[config.mk]
export PLATFORM = ihp-sg13g2
export DESIGN_NAME = median_wake_detector_flat
export DESIGN_NICKNAME = d
export VERILOG_FILES = /design/src/rtl/median_wake_detector_if.sv /design/src/rtl/median_wake_detector.sv /design/src/flat_wrapper.sv
export SDC_FILE = /design/constraint.sdc
export NUM_CORES = 1
export LEC_CHECK = 0
export BUFFER_PORTS_ARGS = -buffer_cell sg13g2_buf_2
export CORE_ASPECT_RATIO = 1.2
export CORE_MARGIN = 17
export CORE_UTILIZATION = 55
export CTS_CLUSTER_SIZE = 4
export DETAILED_ROUTE_END_ITERATION = 16
export PLACE_DENSITY = 0.88
export SETUP_SLACK_MARGIN = 0.05
export SLEW_MARGIN = 30
export SYNTH_ARGS = -nofsm -noshare
export SYNTH_HDL_FRONTEND = slang
export SYNTH_SLANG_ARGS = --single-unit
[constraint.sdc]
create_clock -name clk -period 1.9 [get_ports clk]
set_input_delay 0.19 -clock clk [delete_from_list [all_inputs] [get_ports clk]]
set_output_delay 0.19 -clock clk [all_outputs]
set_load 0.005 [all_outputs]
[src/rtl/median_wake_detector_if.sv]
// Bus bundle for median_wake_detector: control/threshold in, pixel
// address/data, window results, frame status and wake flag.
interface median_wake_detector_if #(
    parameter int IMG_W = 160,
    parameter int IMG_H = 120,
    parameter int WIN   = 2
);
    localparam int XW  = $clog2(IMG_W);
    localparam int YW  = $clog2(IMG_H);
    localparam int NWX = IMG_W / WIN;
    localparam int NWY = IMG_H / WIN;
    localparam int CW  = $clog2(NWX * NWY + 1);
    // Window-coordinate widths kept at least 1 bit for single-window dims.
    localparam int MXW = (NWX > 1) ? $clog2(NWX) : 1;
    localparam int MYW = (NWY > 1) ? $clog2(NWY) : 1;

    logic           start;
    logic           wake_clear;
    logic [CW-1:0]  threshold;
    logic           data_in;
    logic [XW-1:0]  x_addr;
    logic [YW-1:0]  y_addr;
    logic           rd_en;
    logic           busy;
    logic           median_valid;
    logic           median_bit;
    logic [MXW-1:0] med_x;
    logic [MYW-1:0] med_y;
    logic           frame_done;
    logic [CW-1:0]  active_count;
    logic           wake;

    modport slave (
        input  start, wake_clear, threshold, data_in,
        output x_addr, y_addr, rd_en, busy, median_valid, median_bit,
               med_x, med_y, frame_done, active_count, wake
    );

    modport master (
        output start, wake_clear, threshold, data_in,
        input  x_addr, y_addr, rd_en, busy, median_valid, median_bit,
               med_x, med_y, frame_done, active_count, wake
    );
endinterface

[src/rtl/median_wake_detector.sv]
// Binary median over non-overlapping WIN x WIN windows of a frame read
// one pixel per cycle, with per-frame active-window count and a sticky
// wake flag gated on CONSEC consecutive over-threshold frames.
module median_wake_detector #(
    parameter int IMG_W   = 160,
    parameter int IMG_H   = 120,
    parameter int WIN     = 2,
    parameter int MED_MIN = (WIN * WIN) / 2 + 1,
    parameter int CONSEC  = 2
) (
    input  logic                   clk,
    input  logic                   reset,
    median_wake_detector_if.slave  bus
);
    localparam int XW  = $clog2(IMG_W);
    localparam int YW  = $clog2(IMG_H);
    localparam int NWX = IMG_W / WIN;
    localparam int NWY = IMG_H / WIN;
    localparam int CW  = $clog2(NWX * NWY + 1);
    localparam int MXW = (NWX > 1) ? $clog2(NWX) : 1;
    localparam int MYW = (NWY > 1) ? $clog2(NWY) : 1;
    localparam int PW  = (WIN > 1) ? $clog2(WIN) : 1;
    localparam int OW  = $clog2(WIN * WIN + 1);
    localparam int SW  = 4;

    typedef enum logic [1:0] {S_IDLE, S_SCAN, S_DRAIN, S_DONE} state_t;

    state_t         r_state;
    logic [XW-1:0]  r_x;
    logic [YW-1:0]  r_y;
    logic [PW-1:0]  r_px, r_py;
    logic [MXW-1:0] r_wx;
    logic [MYW-1:0] r_wy;
    logic           r_rd_en, r_busy, r_frame_done, r_wake;
    logic [CW-1:0]  r_thr, r_active;
    logic [SW-1:0]  r_streak;

    // Sample-stage tags travel one cycle behind the address they belong to.
    logic           r_pvld, r_plast;
    logic [MXW-1:0] r_pwx, r_mx;
    logic [MYW-1:0] r_pwy, r_my;
    logic [OW-1:0]  r_ones;
    logic           r_mvld, r_mbit;
    logic [CW-1:0]  r_count;

    logic           w_win_last, w_frame_last, w_accept, w_hit, w_bit;
    logic [SW-1:0]  w_streak_n;
    logic [OW-1:0]  w_ones_n;

    assign w_win_last   = (r_px == PW'(WIN - 1)) && (r_py == PW'(WIN - 1));
    assign w_frame_last = w_win_last && (r_wx == MXW'(NWX - 1)) && (r_wy == MYW'(NWY - 1));
    assign w_accept     = (r_state == S_IDLE) && bus.start;
    assign w_hit        = r_count > r_thr;
    assign w_streak_n   = !w_hit ? '0 :
                          (r_streak == SW'(CONSEC)) ? r_streak : r_streak + 1'b1;
    assign w_ones_n     = r_ones + OW'(bus.data_in);
    assign w_bit        = w_ones_n >= OW'(MED_MIN);

    // Scan FSM: address generation, frame completion and wake/streak tracking.
    always_ff @(posedge clk) begin
        if (reset) begin
            r_state <= S_IDLE;
            r_x <= '0; r_y <= '0; r_px <= '0; r_py <= '0; r_wx <= '0; r_wy <= '0;
            r_rd_en <= 1'b0; r_busy <= 1'b0; r_frame_done <= 1'b0; r_wake <= 1'b0;
            r_thr <= '0; r_active <= '0; r_streak <= '0;
        end else begin
            r_frame_done <= 1'b0;
            case (r_state)
                S_IDLE: if (bus.start) begin
                    r_thr   <= bus.threshold;
                    r_x <= '0; r_y <= '0; r_px <= '0; r_py <= '0; r_wx <= '0; r_wy <= '0;
                    r_rd_en <= 1'b1;
                    r_busy  <= 1'b1;
                    r_state <= S_SCAN;
                end
                S_SCAN: begin
                    if (w_frame_last) begin
                        r_rd_en <= 1'b0;
                        r_state <= S_DRAIN;
                    end else if (r_px != PW'(WIN - 1)) begin
                        r_px <= r_px + 1'b1;
                        r_x  <= r_x + 1'b1;
                    end else if (r_py != PW'(WIN - 1)) begin
                        // next row inside the same window
                        r_px <= '0;
                        r_py <= r_py + 1'b1;
                        r_x  <= r_x - XW'(WIN - 1);
                        r_y  <= r_y + 1'b1;
                    end else if (r_wx != MXW'(NWX - 1)) begin
                        // next window to the right, back to its top row
                        r_px <= '0; r_py <= '0;
                        r_wx <= r_wx + 1'b1;
                        r_x  <= r_x + 1'b1;
                        r_y  <= r_y - YW'(WIN - 1);
                    end else begin
                        // first window of the next window row
                        r_px <= '0; r_py <= '0; r_wx <= '0;
                        r_wy <= r_wy + 1'b1;
                        r_x  <= '0;
                        r_y  <= r_y + 1'b1;
                    end
                end
                S_DRAIN: if (!r_pvld) begin
                    // last sample consumed, so r_count is final
                    r_frame_done <= 1'b1;
                    r_active     <= r_count;
                    r_streak     <= w_streak_n;
                    if (w_streak_n == SW'(CONSEC)) r_wake <= 1'b1;
                    r_state      <= S_DONE;
                end
                S_DONE: begin
                    r_busy  <= 1'b0;
                    r_state <= S_IDLE;
                end
                default: r_state <= S_IDLE;
            endcase
            // Clear overrides any streak/wake update, including this frame's hit.
            if (bus.wake_clear) begin
                r_wake   <= 1'b0;
                r_streak <= '0;
            end
        end
    end

    // Data path: accumulate ones per window, emit result, count active windows.
    always_ff @(posedge clk) begin
        if (reset) begin
            r_pvld <= 1'b0; r_plast <= 1'b0; r_pwx <= '0; r_pwy <= '0;
            r_ones <= '0; r_mvld <= 1'b0; r_mbit <= 1'b0; r_mx <= '0; r_my <= '0;
            r_count <= '0;
        end else begin
            r_pvld  <= r_rd_en;
            r_plast <= w_win_last;
            r_pwx   <= r_wx;
            r_pwy   <= r_wy;
            r_mvld  <= 1'b0;
            if (w_accept) begin
                r_ones  <= '0;
                r_count <= '0;
            end else if (r_pvld) begin
                if (r_plast) begin
                    r_ones <= '0;
                    r_mvld <= 1'b1;
                    r_mbit <= w_bit;
                    r_mx   <= r_pwx;
                    r_my   <= r_pwy;
                    if (w_bit) r_count <= r_count + 1'b1;
                end else begin
                    r_ones <= w_ones_n;
                end
            end
        end
    end

    assign bus.x_addr       = r_x;
    assign bus.y_addr       = r_y;
    assign bus.rd_en        = r_rd_en;
    assign bus.busy         = r_busy;
    assign bus.median_valid = r_mvld;
    assign bus.median_bit   = r_mbit;
    assign bus.med_x        = r_mx;
    assign bus.med_y        = r_my;
    assign bus.frame_done   = r_frame_done;
    assign bus.active_count = r_active;
    assign bus.wake         = r_wake;
endmodule

[src/flat_wrapper.sv]
// flat-port wrapper written by rule: the top's interface ports become plain ports
module median_wake_detector_flat 
#(
    parameter int IMG_W   = 160,
    parameter int IMG_H   = 120,
    parameter int WIN     = 2,
    parameter int MED_MIN = (WIN * WIN) / 2 + 1,
    parameter int CONSEC  = 2
)
  (clk, reset, bus_start, bus_wake_clear, bus_threshold, bus_data_in, bus_x_addr, bus_y_addr, bus_rd_en, bus_busy, bus_median_valid, bus_median_bit, bus_med_x, bus_med_y, bus_frame_done, bus_active_count, bus_wake);
  median_wake_detector_if #(.IMG_W(IMG_W), .IMG_H(IMG_H), .WIN(WIN)) bus_i ();
  input  logic clk;
  input  logic reset;
  input wire logic [$bits(bus_i.start)-1:0] bus_start;
  input wire logic [$bits(bus_i.wake_clear)-1:0] bus_wake_clear;
  input wire logic [$bits(bus_i.threshold)-1:0] bus_threshold;
  input wire logic [$bits(bus_i.data_in)-1:0] bus_data_in;
  output wire logic [$bits(bus_i.x_addr)-1:0] bus_x_addr;
  output wire logic [$bits(bus_i.y_addr)-1:0] bus_y_addr;
  output wire logic [$bits(bus_i.rd_en)-1:0] bus_rd_en;
  output wire logic [$bits(bus_i.busy)-1:0] bus_busy;
  output wire logic [$bits(bus_i.median_valid)-1:0] bus_median_valid;
  output wire logic [$bits(bus_i.median_bit)-1:0] bus_median_bit;
  output wire logic [$bits(bus_i.med_x)-1:0] bus_med_x;
  output wire logic [$bits(bus_i.med_y)-1:0] bus_med_y;
  output wire logic [$bits(bus_i.frame_done)-1:0] bus_frame_done;
  output wire logic [$bits(bus_i.active_count)-1:0] bus_active_count;
  output wire logic [$bits(bus_i.wake)-1:0] bus_wake;
  assign bus_i.start = bus_start;
  assign bus_i.wake_clear = bus_wake_clear;
  assign bus_i.threshold = bus_threshold;
  assign bus_i.data_in = bus_data_in;
  assign bus_x_addr = bus_i.x_addr;
  assign bus_y_addr = bus_i.y_addr;
  assign bus_rd_en = bus_i.rd_en;
  assign bus_busy = bus_i.busy;
  assign bus_median_valid = bus_i.median_valid;
  assign bus_median_bit = bus_i.median_bit;
  assign bus_med_x = bus_i.med_x;
  assign bus_med_y = bus_i.med_y;
  assign bus_frame_done = bus_i.frame_done;
  assign bus_active_count = bus_i.active_count;
  assign bus_wake = bus_i.wake;
  median_wake_detector #(.IMG_W(IMG_W), .IMG_H(IMG_H), .WIN(WIN), .MED_MIN(MED_MIN), .CONSEC(CONSEC)) u_core (.clk(clk), .reset(reset), .bus(bus_i));
endmodule
==> results.toml, run 1 <==
[grt]
grt_use_total_pct = 8.94
antenna_found_initial = 0
grt-ovfl-total = 0
grt_max_degree = 17
grt_pass1_wl_um = 31800
grt_pass1_vias = 4866

[worst_setup_path]
crit_start = "u_core.r_wx[0]"
r2r_slack_ns = 0.35
critPathArrivalTime_ns = 1.72
worstPathRequired_ns = 2.07
cp_max_fo = 7
critPathCaptureType = "flop"
critPathLaunchType = "flop"
path_class = "reg -> reg"
r2r_start = "u_core.r_wx[0]"

[floorplan]
dieArea_mm2 = 0.0307
ios = 65
die_height_um = 189
tapCellCount = 0
chipWidth_um = 163
core_mm2 = 0.0194
rows = 40
initial_core_util_pct = 56.6

[run_status]
outcome = "finished with violations"
violations = "fanout limit"

[clock_tree]
postCtsResizedCells = 0
clock-sinks = 112
h-tree-depth = 4
insertion_delay_ns = 0.31
cts_buffers = 17
clk_path_buf_depth = 2
root_buffer = "buf_8"
cts_tree = "done"
clk_pin_slew_worst_paths_ns = 0.03

[power_and_ir_drop]
ir_worst_vdd_uv = 8620
pwr-share-comb_pct = 9.8
p_int_mw = 4.77
switching_share_pct = 18.2
p_per_area_mw_per_mm2 = 459
pwr-share-seq_pct = 57.7
pwr-share-clk_pct = 32.5
p_leak_nw = 475
p_sw_mw = 1.06

[place]
gp_congestion = 0.482
place_area_mm2 = 0.0119
io_buffers = 64
pre_cts_ws_ns = 0.260
dp_hpwl_um = 15300

[sta]
setup_tns_ns = 0
setup_violations = 0
fin_worst_skew_ns = 0.0146
slew_violations = 0
finalHoldViolCount = 0
period_needed_ns = 1.55
drv_fanout = 1
fmax_mhz = 643
rsz0062_at_grt = "false"
max_slew.worst_pin.slew_ns = 0.429
layout_setup_ws_ns = 0.346
finalCritPeriodShare_pct = 81.8
maxSlewHeadroom_pct = 82.9

[drt]
drtPass1Iterations = 5
route.layer.metal2.wl_um = 11700
drt-total-wl_um = 19900
drcViolationCount = 0
ant_nets = 0
avgRoutedWirePerCell_um = 23.5
drt_iter0_markers = 331
dr_wl_metal4_um = 918
vias = 5071
viasPerCell = 5.99
dr_wl_metal3_um = 7310

[synthesis]
synth_xor_area_share_pct = 3.84
yosys.cell_types.count = 38
syn_area_mm2 = 0.0110
synthSimpleGateAreaFrac_pct = 25.8
synth.avg_cell_area_um2 = 16.2
synth-seq-area-share_pct = 50.1
synth.area.mux_share_pct = 1.19
ys_seq_elements = 112
synth_compound_area_share_pct = 11.9
synth_comb_area_leader = "simple AND/OR/NAND/NOR gates"
synthTopCellsByArea = "dfrbpq_1, nand2_1, a21oi_1"
ys_warn_count = 1
synth_top_cell_area_share_pct = 50.1
synth_largest_area_cell = "dfrbpq_1"
synth_cells = 676

[flow_run]
drv_cap = 0

[worst_hold_path]
min-delay-start = "reset"
hp-class = "in -> reg"

[finish]
nets = 867
drive_gt1_share_pct = 10.7
antenna_cells = 0
postLayoutCellArea_mm2 = 0.0127
area_growth_pct = 15.8
-- routing by layer --
metal,GRT usage (%),up-vias,share of wire [%]
Metal1,-,2626,-
Metal2,25.7,2272,59
Metal3,11.5,169,37
Metal4,0.0290,4,4.6
Metal5,0,-,0.035
-- cell type report --
class                      instances  area (um2)
clock buffer                      17         749
fill                             997        6690
inverter                          20         109
multi-input combinational        486        4680
sequential                       112        5490
tie                              112         813
timing repair buffer             100         853
-- path summary, 6_finish.rpt --
check                         end  depth (start not counted)
max reg2reg  u_core.bus.y_addr[1]                          8
min           u_core.bus.med_y[2]                          2
max          u_core.bus.y_addr[1]                          8
min reg2reg       u_core.bus.wake                          2
-- cells by family (layout without fill, tap and decap cells) --
| group | after synthesis | count (layout) |
|---|---|---|
| compound gates | 129 | 129 |
| other cells | 1 | 112 |
| simple gates | 323 | 323 |
| xor+xnor | 29 | 29 |
| mux | 5 | 5 |
| buf+inv | 77 | 137 |
| flops | 112 | 112 |
-- state kept, by name, summed over array words and instances (netlist names), 2 cells and up --
signal and flops:
u_core.r_streak 4, u_core.r_ones 3, u_core.r_wy 6, u_core.bus.x_addr 8, u_core.r_count 13, u_core.bus.med_x 7
u_core.r_thr 13, u_core.bus.y_addr 7, u_core.r_state 2, u_core.bus.active_count 13, u_core.bus.med_y 6, u_core.r_wx 7
u_core.r_pwx 7, u_core.r_pwy 6
-- metrics by stage --
stage | hold WS (ns) | cells | util [%] | total power, mW
finish | 0.0556 | 847 | 65.5 | 5.83
global route | 0.0183 | 847 | 65.5 | 6.02
CTS | 0.0363 | 846 | 65.4 | 5.86
detailed placement | 0.276 | 829 | 61.5 | 3.95
global placement | 0.264 | 829 | 61.5 | 3.94
floorplan | 0.263 | 787 | - | 3.82
-- Yosys cell counts (all sizes together) --
cell type and n:
or4 4, mux2 3, and3 8, dfrbpq 112, nand3b 6, nand4 14
buf 57, a21oi 65, nor2 64, mux4 2, nor4 15, nor3 9
nand2b 23, a221oi 15, or2 4, xnor2 14, o21ai 32, tiehi 1
a22oi 8, nand3 20, inv 20, nand2 108, nor2b 28, xor2 15
and4 6, and2 9, a21o 9, or3 5
-- what timing repair did --
action	CTS	global route
setup buffers	0	1
hold buffers	0	0
setup endpoints to repair	0	2
-- placed cells by master, fill, tap and decap left out, types with 14 or more instances in the layout --
master | Yosys | routed
buf_16 | 0 | 16
tiehi | 1 | 112
xor2_1 | 15 | 15
nor2b_1 | 28 | 28
nand2b_1 | 23 | 23
nor4_1 | 14 | 14
nand4_1 | 14 | 14
buf_2 | 17 | 66
nor2_1 | 63 | 63
o21ai_1 | 32 | 32
a221oi_1 | 15 | 15
nand3_1 | 20 | 20
nand2_1 | 107 | 107
dfrbpq_1 | 112 | 112
inv_1 | 20 | 20
a21oi_1 | 64 | 64
xnor2_1 | 14 | 14
buf_1 | 24 | 33
-- critical path, stage by stage, from the launching register on --
cell	delay, ns
dfrbpq_1	0.22
nand4_1	0.13
buf_4	0.12
nor4_2	0.19
a21o_1	0.26
a21o_1	0.17
buf_1	0.15
a22oi_1	0.10
a21oi_1	0.08
-- power by group through the flow --
| stage | Combinational (mW) | Clock [mW] | Sequential [mW] |
|---|---|---|---|
| floorplan | 0.465 | 0 | 3.36 |
| global placement | 0.549 | 0 | 3.39 |
| detailed placement | 0.562 | 0 | 3.39 |
| CTS | 0.565 | 1.93 | 3.36 |
| global route | 0.639 | 2.02 | 3.37 |
| finish | 0.573 | 1.89 | 3.36 |
Power figures use the tool's default switching activity.
==> run 2: changes to the inputs <==
- ABC_AREA: not set -> 1
- PLACE_DENSITY: 0.88 -> 0.89
- clock period: 1.9 -> 1.6 ns (I/O delays scaled with it)
==> results.toml, run 2 <==
[synthesis]
syn_area_mm2 = 0.00993
synth_top_cell_area_share_pct = 55.3
ys_warn_count = 1
synth_common_cells = "dfrbpq_1, inv_1, a21oi_1, nor2_1, o21ai_1"
synth_cells = 649
synth.avg_cell_area_um2 = 15.3
synth_largest_area_cell = "dfrbpq_1"
synth-seq-area-share_pct = 55.3
synthTopCellsByArea = "dfrbpq_1, a21oi_1, o21ai_1"
ys.flop_type = "dfrbpq_1"
synth.most_common_cell = "dfrbpq_1"
yosys.cell_types.count = 29
ys_seq_elements = 112

[worst_setup_path]
cp_max_fo = 5
crit_chain = "nand2_2, nor2_2, nand2_2, nor4_2, nand3_1, nand2_2, nand2_2, nor2_2, a21oi_2, o21ai_1, nor2_2, xnor2_1, nor3_2"
path_class = "reg -> reg"
r2r_slack_ns = 0.02
critPathLaunchType = "flop"
worstRegToRegCells = 13
r2r_start = "u_core.r_wx[1]"
worstPathRequired_ns = 1.77
crit_buf_inv = 0
crit_slowest_cell = "dfrbpq_2"
regToRegEndpoint = "u_core.r_wx[6]"
critPathMostFrequentCell = "nand2_2"
critPathArrivalTime_ns = 1.75
critPathCaptureType = "flop"
cp_top_family = "simple AND/OR/NAND/NOR gates"
slowest_delay_ns = 0.20

[drt]
drt-total-wl_um = 17300
dr_wl_metal4_um = 485
avgRoutedWirePerCell_um = 19.8
drtPass1Iterations = 5
route.layer.metal2.wl_um = 9800
drt_iter0_markers = 268
viasPerCell = 5.39
dr_wl_metal3_um = 6980
drcViolationCount = 0
ant_nets = 0
vias = 4689

[power_and_ir_drop]
p_per_area_mw_per_mm2 = 586
p_leak_nw = 396
p_sw_mw = 1.36
ir_worst_vdd_uv = 8750
switching_share_pct = 18.9
pwr-share-seq_pct = 57.6
p_int_mw = 5.84
pwr-share-clk_pct = 31.2
pwr-share-comb_pct = 11.2

[finish]
nets = 890
drive_gt1_share_pct = 14.9
final_common_cell = "tiehi"
area_growth_pct = 23.9
postLayoutCellArea_mm2 = 0.0123
nFillCells = 814
multiInputGateArea_mm2 = 0.00369
antenna_cells = 0
final_cell_mix = "tiehi, dfrbpq_1, inv_1, a21oi_1, nor2_1"
area.sequential_mm2 = 0.00550

[run_status]
outcome = "finished with violations"
violations = "fanout limit"

[sta]
period_needed_ns = 1.58
fin_worst_skew_ns = 0.0138
fmax_mhz = 633
maxSlewHeadroom_pct = 84.8
rsz0062_at_grt = "true"
finalCritPeriodShare_pct = 98.7
setup_violations = 0
finalHoldViolCount = 0
whs_ns = 0.0471
max_slew.worst_pin.slew_ns = 0.380
slew_violations = 0
drv_fanout = 1

[clock_tree]
h-tree-depth = 4
clk_path_buf_depth = 2
root_buffer = "buf_8"
cts_buffers = 17
clock-sinks = 112
cts_tree = "done"
clk_pin_slew_worst_paths_ns = 0.03
insertion_delay_ns = 0.30

[floorplan]
initial_core_util_pct = 56.7
die_height_um = 181
core_mm2 = 0.0175
rows = 38
chipWidth_um = 157
dieArea_mm2 = 0.0284
tapCellCount = 0
ios = 65

[place]
dp_hpwl_um = 13100
io_buffers = 64
place_area_mm2 = 0.0114
gp_congestion = 0.481

[worst_hold_path]
min_path_cells = 2
hp-class = "in -> reg"
hold_end = "u_core.bus.median_bit"
min-delay-start = "reset"

[grt]
grt-ovfl-total = 0
grt_max_degree = 17
antenna_found_initial = 0
grt_pass1_wl_um = 27600
grt_pass1_vias = 4568
grt_use_total_pct = 8.32

[flow_run]
drv_cap = 0
-- run 2: cells by family after synthesis --
| kind of cell | Yosys count | synth area share (%) |
|---|---|---|
| xor gates and xnor gates | 17 | 2.48 |
| buffers and inverters | 126 | 7.91 |
| AOI/OAI and AO/OA | 161 | 14.9 |
| other | 1 | 0.0731 |
| DFF | 112 | 55.3 |
| and+or+nand+nor | 232 | 19.3 |
-- run 2: power groups by stage --
stage          Sequential (mW)  Clock (mW)  Combinational [mW]
2_1_floorplan             4.16           0               0.551
3_3_place_gp              4.17           0               0.725
3_5_place_dp              4.18           0               0.748
4_1_cts                   4.15        2.28               0.766
5_1_grt                   4.17        2.37               0.917
6_report                  4.15        2.25               0.808
-- run 2: worst max path at each step --
stage,from,to,slack (ns),cells after the start
2_1_floorplan,u_core.r_wx[1],u_core.r_wx[6],0.14,15
3_3_place_gp,bus_data_in,u_core.r_count[12],0.10,16
3_5_place_dp,bus_data_in,u_core.r_count[12],0.03,16
4_1_cts,u_core.r_wx[1],u_core.r_wx[0],0.05,13
5_1_grt,u_core.r_wx[1],u_core.r_wy[5],-0.11,15
6_report,u_core.r_wx[1],u_core.r_wx[6],0.02,13
-- run 2: what timing repair did --
| action | CTS | global route |
|---|---|---|
| gates resized for setup | 1 | 20 |
| endpoints found under the setup margin | 5 | 29 |
| pin swaps | 3 | 12 |
| setup buffers | 3 | 14 |
| hold buffers | 0 | 0 |
-- run 2: cell type report --
class | count | area share (%)
clock buffer | 17 | 6.09
inverter | 103 | 4.68
multi-input combinational | 410 | 30.0
sequential | 112 | 44.7
tie | 112 | 6.61
timing repair buffer | 116 | 7.98
-- run 2: routing by layer --
layer / vias up / GRT usage (%) / share of wire, %
Metal1: 2524 / - / -
Metal2: 2062 / 21.8 / 57
Metal3: 101 / 12.3 / 40
Metal4: 2 / 0 / 2.8
Metal5: - / 0 / 0.0058
-- run 2: worst register-to-register path: cells and delay by family, from the launching register on --
kind            cells  stage delay, ns
flops               1            0.20
simple gates       10            0.93
compound gates      2            0.21
xor+xnor            1            0.12
-- run 2: stage by stage --
step	total power, mW	utilization, %	TNS [ns]	setup WS [ns]	instances
final	7.20	70.2	0	0.0208	870
after global routing	7.45	70.2	-1.37	-0.115	870
after CTS	7.20	69.3	0	0.0538	856
after detailed placement	4.93	64.9	0	0.0266	836
after global placement	4.90	64.9	0	0.103	836
after floorplan	4.71	-	0	0.137	760
==> run 3: changes to the inputs <==
- MAX_ROUTING_LAYER: not set -> Metal4
==> results.toml, run 3 (same netlist as run 2, synthesis figures left out) <==
[worst_setup_path]
path_class = "reg -> reg"
r2r_start = "u_core.r_wx[1]"
critPathArrivalTime_ns = 1.81
worstPathRequired_ns = 1.78
crit_start = "u_core.r_wx[1]"
critPathLaunchType = "flop"
cp_max_fo = 7
critPathCaptureType = "flop"

[floorplan]
tapCellCount = 0
core_mm2 = 0.0175
chipWidth_um = 157
die_height_um = 181
ios = 65
rows = 38
initial_core_util_pct = 56.7
dieArea_mm2 = 0.0284

[finish]
nets = 902
final_cell_mix = "tiehi, dfrbpq_1, inv_1, nor2_1, a21oi_1"
postLayoutCellArea_mm2 = 0.0125
nFillCells = 794
multiInputGateArea_mm2 = 0.00374
final_common_cell = "tiehi"
antenna_cells = 0
drive_gt1_share_pct = 16.4
area.sequential_mm2 = 0.00550
area_growth_pct = 25.5
layout.cells.non_filler = 882
final_util_pct = 71.2

[drt]
ant_nets = 0
avgRoutedWirePerCell_um = 20.1
drtPass1Iterations = 5
drt-total-wl_um = 17800
vias = 4773
drcViolationCount = 0
drt_iter0_markers = 272
viasPerCell = 5.41

[worst_hold_path]
hp-class = "in -> reg"
min-delay-start = "reset"

[sta]
maxSlewHeadroom_pct = 85.1
drv_fanout = 1
slew_violations = 0
finalCritPeriodShare_pct = 102
max_slew.worst_pin.slew_ns = 0.373
fin_worst_skew_ns = 0.00927
setup_violations = 3
finalHoldViolCount = 0
setup_tns_ns = -0.0688
whs_ns = 0.0520
fmax_mhz = 613
period_needed_ns = 1.63
rsz0062_at_grt = "true"
layout_setup_ws_ns = -0.0324

[clock_tree]
insertion_delay_ns = 0.30
clk_path_buf_depth = 2
cts_hold_buf = 0
cts_buffers = 17
root_buffer = "buf_8"
h-tree-depth = 4
clock-sinks = 112
cts_tree = "done"
clk_pin_slew_worst_paths_ns = 0.03

[power_and_ir_drop]
totalPowerFinal_mw = 7.26
ir_worst_vdd_uv = 8740
p_per_area_mw_per_mm2 = 582
p_leak_nw = 391

[run_status]
outcome = "finished with violations"
violations = "fanout limit, setup timing"

[grt]
grt_max_degree = 17
grt_pass1_wl_um = 27700
grt_use_total_pct = 11.4
gr-usage-metal3_pct = 12.4
antenna_found_initial = 0
grt_util_metal4_pct = 0
grt_pass1_vias = 4606
grt-ovfl-total = 0
busiest_layer = "Metal2"
metal2_usage_pct = 21.7

[flow_run]
drv_cap = 0

[place]
io_buffers = 64
pre_cts_ws_ns = 0.0266
place_inst = 836
place_area_mm2 = 0.0114
dp_hpwl_um = 13100
gp_congestion = 0.594
run 3: changes by cell type in the layout (fill, tap and decap cells not counted), sizes merged:
cell	change
buf	+12
run 3: per-layer routing:
metal,part of all wire [%],routed length [um]
Metal2,55,9850
Metal4,4.6,824
Metal3,40,7090
Metal5,0,0
run 3: area by class of cell:
class | count | area share (%)
repair buffers | 128 | 8.78
clock buffers | 17 | 6.01
multi-input cells | 410 | 30.0
flip-flops and latches | 112 | 44.1
tie cells | 112 | 6.52
inverters | 103 | 4.63
run 3: worst paths after layout:
path         cells past startpoint               endpoint  slack [ns]
max                             14         u_core.r_wx[1]       -0.03
max reg2reg                     14         u_core.r_wx[1]       -0.03
min reg2reg                      2    u_core.bus.med_x[4]        0.27
min                              2  u_core.bus.median_bit        0.05
run 3: timing repair:
item | CTS | global route
setup endpoints to repair | 5 | 30
gates resized for setup | 1 | 37
setup buffers | 3 | 26
pin swaps | 3 | 21
gates cloned | 0 | 0
run 3: worst max-delay path, cell delays in order (launching register included):
cell and delay [ns]:
dfrbpq_2 0.20, nand2_2 0.08, nor2_2 0.10, nand2_2 0.08, nor4_2 0.17, nand3_1 0.14, nand2_2 0.07, nand2_2 0.06
nor2_2 0.08, a21oi_2 0.05, o21ai_1 0.14, buf_2 0.16, inv_4 0.05, o21ai_1 0.11, a21oi_1 0.05
run 3: report_power, final:
| part | internal, mW | switching [mW] |
|---|---|---|
| clock network | 1.50 | 0.747 |
| registers | 4.06 | 0.0903 |
| logic | 0.323 | 0.543 |
